<file path="src/rtl/nested_loop_counter.sv">
// Nested loop index generator: NDim counters, dimension 0 innermost, each
// counting 0..bound inclusive, advanced one iteration per accepted step.
module nested_loop_counter #(
    parameter int unsigned DWidth = 16,
    parameter int unsigned NDim   = 3
) (
    input  logic                         clk_i,
    input  logic                         rst_ni,
    input  logic                         start_i,
    input  logic                         clear_i,
    input  logic                         step_i,
    input  logic [NDim-1:0][DWidth-1:0]  bound_i,
    output logic                         busy_o,
    output logic [NDim-1:0][DWidth-1:0]  idx_o,
    output logic [NDim-1:0]              wrap_o,
    output logic                         last_o,
    output logic                         done_o
);

    typedef enum logic {
        IDLE = 1'b0,
        RUN  = 1'b1
    } state_e;

    state_e                        state_q, state_d;
    logic [NDim-1:0][DWidth-1:0]   bound_q, bound_d;
    logic [NDim-1:0][DWidth-1:0]   idx_q, idx_d;
    logic [NDim-1:0]               wrap_q, wrap_d;
    logic                          done_q, done_d;
    logic [NDim-1:0]               at_bound;
    logic [NDim-1:0]               carry;

    // A dimension advances only when every inner dimension sits at its bound.
    always_comb begin
        at_bound = '0;
        carry    = '0;
        for (int unsigned k = 0; k < NDim; k++) begin
            at_bound[k] = (idx_q[k] == bound_q[k]);
        end
        carry[0] = 1'b1;
        for (int unsigned k = 1; k < NDim; k++) begin
            carry[k] = carry[k-1] & at_bound[k-1];
        end
    end

    assign last_o = (state_q == RUN) && (&at_bound);
    assign busy_o = (state_q == RUN);
    assign idx_o  = idx_q;
    assign wrap_o = wrap_q;
    assign done_o = done_q;

    always_comb begin
        state_d = state_q;
        bound_d = bound_q;
        idx_d   = idx_q;
        wrap_d  = '0;
        done_d  = 1'b0;
        if (clear_i) begin
            state_d = IDLE;
            bound_d = '0;
            idx_d   = '0;
        end else begin
            unique case (state_q)
                IDLE: begin
                    if (start_i) begin
                        bound_d = bound_i;
                        idx_d   = '0;
                        state_d = RUN;
                    end
                end
                RUN: begin
                    if (step_i) begin
                        for (int unsigned k = 0; k < NDim; k++) begin
                            if (carry[k]) begin
                                if (at_bound[k]) begin
                                    idx_d[k]  = '0;
                                    wrap_d[k] = 1'b1;
                                end else begin
                                    idx_d[k] = idx_q[k] + DWidth'(1);
                                end
                            end
                        end
                        // Final iteration: every dimension wraps and the nest ends.
                        if (last_o) begin
                            done_d  = 1'b1;
                            state_d = IDLE;
                        end
                    end
                end
                default: state_d = IDLE;
            endcase
        end
    end

    always_ff @(posedge clk_i or negedge rst_ni) begin
        if (!rst_ni) begin
            state_q <= IDLE;
            bound_q <= '0;
            idx_q   <= '0;
            wrap_q  <= '0;
            done_q  <= 1'b0;
        end else begin
            state_q <= state_d;
            bound_q <= bound_d;
            idx_q   <= idx_d;
            wrap_q  <= wrap_d;
            done_q  <= done_d;
        end
    end

endmodule

</file>
<file path="config.mk">
export PLATFORM = asap7
export DESIGN_NAME = nested_loop_counter
export DESIGN_NICKNAME = d
export VERILOG_FILES = /design/src/rtl/nested_loop_counter.sv
export SDC_FILE = /design/constraint.sdc
export NUM_CORES = 1
export LEC_CHECK = 0
export BUFFER_PORTS_ARGS = -buffer_cell BUFx2_ASAP7_75t_R
export CORE_MARGIN = 1
export CORE_UTILIZATION = 35
export CORNER = BC
export CTS_CLUSTER_DIAMETER = 40
export DETAILED_ROUTE_END_ITERATION = 7
export MAX_ROUTING_LAYER = M5
export SLEW_MARGIN = 30
export SYNTH_ARGS = -nofsm -noshare
export SYNTH_HDL_FRONTEND = slang
export SYNTH_SLANG_ARGS = --single-unit
</file>
<file path="constraint.sdc">
# times in ps, capacitances in fF
create_clock -name clk_i -period 476 [get_ports clk_i]
set_input_delay 95.2 -clock clk_i [delete_from_list [all_inputs] [get_ports clk_i]]
set_output_delay 95.2 -clock clk_i [all_outputs]
set_load 5 [all_outputs]
</file>
* Word level (Yosys, flattened, before mapping)
Index checks and enable logic that the tools add are counted.
** Word-level totals
- Bits in latches :: 0
- Memories kept :: 0
- ROM bits :: 0
- Flip-flop bits (word level) :: 101
- Bits of input ports :: 53
- Bits in writable memories :: 0
- Output and inout bits :: 54
- Word-level logic and storage cells :: 58
** Operators by class
- Mux-type cells :: 29
- Shift operators :: 0
- Add/subtract/negate cells :: 3
- Reductions and logical operators :: 7
- Bitwise logic cells :: 2
- $mul :: 0
- Div/mod/pow operators :: 0
- $lt $le $gt $ge :: 0
- Equality and inequality tests :: 8
** Operators with widths (count)
- $mux W48 :: 6
- $pmux W48 S2 :: 1
- $mux W16 :: 5
- $add A16 B1 Y16 const B :: 3
- $eq A16 B16 Y1 :: 3
- $mux W1 :: 13
- $mux W3 :: 3
- $reduce_and A3 Y1 :: 3
- $ne A3 B2 Y1 const B :: 2
- $ne A3 B3 Y1 const B :: 2
- $reduce_and A2 Y1 :: 2
- $ne A2 B2 Y1 const B :: 1
- $pmux W1 S2 :: 1
- $reduce_bool A2 Y1 :: 1
- $and A1 B1 Y1 :: 1
- $logic_and A1 B1 Y1 :: 1
- $not A1 Y1 :: 1

* Depth between registers and ports, before layout
Gate-level depths: netlist of the first run.
- Depth after elaboration :: 7
- Gate-level depth with buffers :: 8
- Gate-level depth less buffers :: 6

* Worst setup path before layout of the first run
OpenSTA, ideal clock, no wires.
- Kind :: reg2out
- Start point :: reg idx_q (netlist bit idx_o[24])
- End point :: out last_o
- Buffers on the path :: 1
- Data required time :: 380.8 ps
- Arrival time :: 224.5 ps
- Cell stages (with the launch flop) :: 8
- Setup slack :: 156.3 ps
- Path through :: DFFASRHQNx1 -> XOR2x2 -> OR4x1 -> OR5x1 -> OR2x6 -> BUFx3 -> NOR2x1 -> AND3x1
** On the way
- Word-level cells in the longest chain between the ends :: 3
** RTL lines
- start: declaration :: RTL line 27 : logic [NDim-1:0][DWidth-1:0] idx_q, idx_d;
- start signal: assignment :: RTL line 105 : idx_q <= idx_d;
- $eq A16 B16 Y1 :: RTL line 38 : at_bound[k] = (idx_q[k] == bound_q[k]);
- $reduce_and A3 Y1 :: RTL line 46 : assign last_o = (state_q == RUN) && (&at_bound);
- $logic_and A1 B1 Y1 :: RTL line 46
- end: declaration :: RTL line 16 : output logic last_o,
No other way between the ends.

* Worst setup path in the final report of the first run
Same ends and word-level chain as after synthesis.

==> results of run 1 <==
## per-stage QoR
stage                     setup slack, ps  cells  hold slack (ps)
final                                73.9    924             49.4
after global routing                 67.7    924             47.4
after CTS                            80.1    924             48.8
after detailed placement              140    908             51.2
after global placement                144    908             51.3
after floorplan                       156    720             49.6
## power breakdown
| part | internal, mW | switching [mW] |
|---|---|---|
| clock | 0.0726 | 0.126 |
| combinational | 0.0474 | 0.0729 |
| sequential | 0.200 | 0.0106 |
## worst max path at each step
| stage | from | to | slack, ps |
|---|---|---|---|
| 2_1_floorplan | idx_o[24]$_DFFE_PN0P_ | last_o | 156 |
| 3_3_place_gp | idx_o[24]$_DFFE_PN0P_ | last_o | 144 |
| 3_5_place_dp | idx_o[24]$_DFFE_PN0P_ | last_o | 140 |
| 4_1_cts | idx_o[24]$_DFFE_PN0P_ | last_o | 80 |
| 5_1_grt | idx_o[33]$_DFFE_PN0P_ | last_o | 68 |
| 6_report | idx_o[24]$_DFFE_PN0P_ | last_o | 74 |
## registers in the layout, summed over array words and instances, names as in the netlist
| register | cells |
|---|---|
| wrap_o | 2 |
| bound_q | 48 |
| done_o | 1 |
| idx_o | 48 |
| busy_o | 1 |
## cell families (layout without fill, tap and decap cells)
group	count (synthesis)	count (layout)	synth area share, %
AND/OR/NAND/NOR	198	198	21.4
buffers and inverters	148	236	9.24
AO/OA/AOI/OAI	121	121	16.7
flip-flops	100	100	42.9
XOR/XNOR	53	53	9.65
other	1	100	0.0495
## cell usage in the layout (no fill, tap or decap), types with 10 or more instances in the layout
cell type,synthesis,routed
AND5x1,15,15
OR3x1,35,35
OR4x1,20,20
NOR2x1,10,10
OA21x2,16,16
AND4x1,26,26
INVx1,109,109
OR2x2,18,18
AND3x1,24,24
AO32x1,23,23
BUFx2,29,106
NAND2x1,10,10
XOR2x2,46,46
DFFASRHQNx1,100,100
TIEHIx1,1,100
AO22x1,51,51
OR5x1,10,10
AND2x2,27,27
## cell type report
type / instances / share of cell area [%]
clock buffer: 10 / 1.12
clock inverter: 6 / 1.05
inverter: 109 / 4.62
multi-input combinational: 372 / 40.9
sequential: 100 / 36.7
tap: 116 / 3.28
tie: 100 / 4.24
timing repair buffer: 111 / 8.03
## routing by layer
metal | wire length, µm | track usage (%) | vias to the layer above
M5 | 72 | 2.27 | 0
M6 | 0 | - | 0
M3 | 967 | 14.3 | 444
M1 | - | - | 2448
M2 | 852 | 20.0 | 3692
M4 | 204 | 2.19 | 65
M7 | 0 | - | -
## worst max-delay path: cells and delay by family (launching register included)
kind / cells / cell delay, ps
XOR/XNOR: 1 / 27
AND/OR/NAND/NOR: 5 / 134
buffers and inverters: 1 / 21
flip-flops: 1 / 59
==> key figures, run 1 <==
STA
  – Actual slew at the worst max-slew pin: 209 ps
  – Crit share post-route: 84.5%
  – RSZ-0062 raised after global routing: no
  – Final Hold Fails: 0
  – Final Setup Violations: 0
  – Peak Freq: 2490 MHz
  – Tmin final: 402 ps
  – Setup TNS: 0 ps
  – Slew margin rel.: 34.8%
  – Slew Limit Fails: 0
  – Worst clock skew: 6.33 ps

Clock network
  – CTS sink cnt: 100
  – Clock Latency Late Sink: 54 ps
  – Resized Gates After CTS: 0
  – Number of CTS-inserted buffers: 9
  – Worst-path clk slew: 28 ps
  – Root buffer cell: BUFx4
  – Htree depth: 3
  – CTS tree: done
  – CTS Buffer Depth: 2
  – Post-CTS Setup Inserts: 0
  – Cts hold-fix bufs: 0

Critical path
  – CP Launch Type: register
  – Worst path arrival time: 307 ps
  – CP max stage delay: 59 ps
  – Reg2reg start: idx_o[10]$_DFFE_PN0P_
  – CP cell instances: XOR2x2 > OR4x1 > OR5x1 > OR2x6 > NOR2x1 > AND3x1 > BUFx2
  – R2r worst-path depth: 6
  – Nature of the critical path endpoint: output port
  – Crit path max fanout: 32
  – Worst R2R Setup Slack: 163 ps
  – FF-to-FF End: idx_o[13]$_DFFE_PN0P_
  – Slowest-stage cell, CP: DFFASRHQNx1
  – Setup CP Type: reg2out
  – Required @ worst endpoint: 381 ps

Detailed routing
  – TritonRoute pass-1 iters: 4
  – Vias: 6649
  – WL/cell: 2.27 µm
  – Final antenna-violating net count: 0
  – Residual DRC: 0
  – Total Wirelength: 2.10 mm
  – Iter 0 DRT Violations: 156
  – Vias per cell: 7.20

Finish
  – Final core utilization: 41.6%
  – Reg area: 37.9 µm²
  – N_diodes: 0
  – Final nets: 856
  – Fill count: 1263
  – Fraction of layout cells with a size suffix above 1: 30.9%
  – Final instance area: 103 µm²
  – Area Growth Syn to Fin: 16.8%
  – Multi-input logic area: 42.2 µm²

Global route
  – Vias in the first global route: 5854
  – Total GRT Usage: 10.2%
  – Global-route wire length before repair: 3.22 mm
  – Overflow after GRT: 0
  – Pin count of the biggest net entering global routing: 62

Outcome
  – Status: finished clean

Power
  – Peak VDD IR: 2.02 mV
  – Pwr/cell area: 5120 nW/µm²
  – Power Total: 529 µW
  – Pleak: 50.7 nW

Yosys
  – Register bit total from synthesis: 100
  – Post-synth ARST share: 100%
  – Synth Cell Area: 88.4 µm²
  – Mapped Cells: 621
  – Post-synth cell types: 35
  – Synth top cells by count: 109 x INVx1, 100 x DFFASRHQNx1, 51 x AO22x1
  – Register area share after synthesis: 42.9%
  – Commonest register cell after synthesis: DFFASRHQNx1
  – Synth warn: 1
  – Cell taking the most area after synthesis: DFFASRHQNx1
  – Top-area cell type share of the netlist area: 42.9%
  – Avg Synthesized Cell Area: 0.142 µm²
  – Top-count cell post-synth: INVx1
  – Top cells by area, synth: DFFASRHQNx1 43%, XOR2x2 8.3%, AO22x1 7.6%

Floorplan
  – Initial core utilization: 35.7%
  – Core Box Area: 248 µm²
  – I/O pin cnt: 107
  – Row count: 58
  – Die X: 17.9 µm
  – Die Ht: 17.9 µm
  – Die Footprint: 320 µm²

Placed design
  – Post-DP Area: 101 µm²
  – Global placement routability congestion: 0.600
  – HPWL after DPL: 1.46 mm
  – I/O Buffers: 106

Hold path
  – Hold Path Origin: bound_i[1]
  – Worst Hold End: bound_q[1]$_DFFE_PN0P_
  – Hold depth: 2
  – Worst hold-check path type: in2reg

Run
  – Max_cap viols: 0
No activity file was read; power rests on OpenSTA's default activity.
==> run 2, diff against run 1 <==
==> constraint.sdc (replaced) <==
# times in ps, capacitances in fF
create_clock -name clk_i -period 360 [get_ports clk_i]
set_input_delay 72 -clock clk_i [delete_from_list [all_inputs] [get_ports clk_i]]
set_output_delay 72 -clock clk_i [all_outputs]
set_load 5 [all_outputs]
==> run 2 against run 1 <==
Compared with the run above: worst setup slack got worse by 63 ps; clock skew grew 1.0 ps; via count is 0.30% higher; total power rose by 34%; clock power rose by 32%; sequential power grew 32%; non-clock buffer count up 16; critical path depth unchanged; sequential cell count did not move; critical path type unchanged; critical endpoint unchanged; largest power group unchanged.
==> key figures, run 2 (synthesis results as in run 1) <==
Power
  – Pwr/cell area: 6710 nW/µm²
  – Sw Share: 41.2%
  – Peak VDD IR: 2.73 mV
  – Internal: 416 µW
  – Clock power share: 36.9%
  – Switching pwr: 291 µW
  – Power Total: 707 µW
  – Pleak: 52.6 nW
  – Comb pwr share: 23.9%
  – Reg power frac: 39.2%

Placed design
  – HPWL after DPL: 1.48 mm
  – I/O Buffers: 106
  – Global placement routability congestion: 0.619

Global route
  – Total GRT Usage: 10.2%
  – Pin count of the biggest net entering global routing: 50
  – Overflow after GRT: 0
  – Vias in the first global route: 6013
  – Global-route wire length before repair: 3.20 mm

Finish
  – Final nets: 873
  – N_diodes: 0
  – Commonest non-fill, non-tap cell in the layout: INVx1
  – Area Growth Syn to Fin: 19.1%
  – Fill count: 1263
  – Commonest non-fill, non-tap cells in the layout: 109 x INVx1, 106 x BUFx2, 100 x DFFASRHQNx1, 100 x TIEHIx1, 51 x AO22x1
  – Fraction of layout cells with a size suffix above 1: 32.4%

STA
  – Peak Freq: 2870 MHz
  – Worst clock skew: 7.33 ps
  – Slew margin rel.: 64.3%
  – Slew Limit Fails: 0
  – RSZ-0062 raised after global routing: no
  – Final Hold Fails: 0
  – Final Setup Violations: 0
  – Crit share post-route: 96.9%
  – Setup TNS: 0 ps
  – Actual slew at the worst max-slew pin: 114 ps
  – Tmin final: 349 ps

Detailed routing
  – TritonRoute pass-1 iters: 4
  – Final antenna-violating net count: 0
  – Vias: 6669
  – Vias per cell: 7.09
  – Total Wirelength: 2.11 mm
  – Iter 0 DRT Violations: 207
  – Residual DRC: 0
  – WL/cell: 2.24 µm

Floorplan
  – Die Ht: 17.9 µm
  – Initial core utilization: 35.7%
  – Die Footprint: 320 µm²
  – I/O pin cnt: 107
  – Row count: 58
  – Die X: 17.9 µm
  – Core Box Area: 248 µm²

Critical path
  – Nature of the critical path endpoint: output port
  – Required @ worst endpoint: 288 ps
  – CP Launch Type: register
  – Setup CP Type: reg2out
  – Crit path max fanout: 16
  – Worst path arrival time: 277 ps

Clock network
  – Number of CTS-inserted buffers: 9
  – CTS tree: done
  – CTS Buffer Depth: 2
  – Worst-path clk slew: 33 ps
  – Htree depth: 3
  – Resized Gates After CTS: 0
  – Clock Latency Late Sink: 55 ps
  – Root buffer cell: BUFx4
  – Cts hold-fix bufs: 0
  – CTS sink cnt: 100

Outcome
  – Status: finished clean

Hold path
  – Worst hold-check path type: in2reg

Run
  – Max_cap viols: 0
## run 2: what timing repair did
item | 4_1_cts | 5_1_grt
cloned | 0 | 1
setup buffers | 5 | 4
endpoints found under the hold margin | 0 | 0
pin swaps | 1 | 3
setup endpoints to repair | 1 | 1
## run 2: path summary, 6_finish.rpt
kind | end | slack, ps | startpoint | cells past startpoint
worst max-delay path | last_o | 11 | idx_o[20]$_DFFE_PN0P_ | 7
worst min-delay path | bound_q[13]$_DFFE_PN0P_ | 24 | bound_i[13] | 2
worst max register to register | idx_o[13]$_DFFE_PN0P_ | 80 | idx_o[10]$_DFFE_PN0P_ | 6
worst min register to register | bound_q[33]$_DFFE_PN0P_ | 52 | bound_q[33]$_DFFE_PN0P_ | 2
max in group asynchronous | idx_o[23]$_DFFE_PN0P_ | 254 | rst_ni | 2
min in group asynchronous | bound_q[12]$_DFFE_PN0P_ | 24 | rst_ni | 1
## run 2: final cells by class
class / count / area [µm²] / share of cell area [%]
multi-input combinational: 373 / 42.3 / 40.2
sequential: 100 / 37.9 / 36.0
timing repair buffer: 127 / 9.74 / 9.25
inverter: 109 / 4.77 / 4.53
tie: 100 / 4.37 / 4.16
tap: 116 / 3.38 / 3.21
clock inverter: 7 / 1.85 / 1.76
clock buffer: 9 / 0.919 / 0.873
## run 2: worst max-delay path, cell delays in order, from the launching register on
cell and delay, ps:
DFFASRHQNx1 53, XOR2x2 25, OR4x1 24, OR5x1 36, OR2x6 28, NOR2x1 13, AND3x1 20, BUFx2 20
## run 2: metal layers
metal	global-route usage, %	routed length [µm]	vias up
M1	-	-	2482
M2	19.6	870	3683
M3	14.7	973	438
M4	2.08	195	66
M5	2.11	66	0
M6	-	0	0
M7	-	0	-
## run 2: power groups by stage
stage               Clock (mW)  Sequential, mW  Combinational (mW)
global route             0.276           0.278               0.177
finish                   0.261           0.277               0.169
floorplan                    0           0.283               0.136
CTS                      0.265           0.277               0.162
global placement             0           0.286               0.161
detailed placement           0           0.285               0.162
## run 2: stage by stage
| stage | setup WS, ps | cells | hold WS [ps] | cell area [µm²] | utilization, % |
|---|---|---|---|---|---|
| after detailed placement | 52.3 | 915 | 50.7 | 102 | 41.0 |
| after CTS | 0.0562 | 936 | 24.9 | 105 | 42.3 |
| after floorplan | 63.5 | 720 | 49.6 | 92.7 | - |
| after global placement | 54.5 | 915 | 51.2 | 102 | 41.0 |
| final | 11.2 | 941 | 23.9 | 105 | 42.5 |
| after global routing | 2.44 | 941 | 21.1 | 105 | 42.5 |
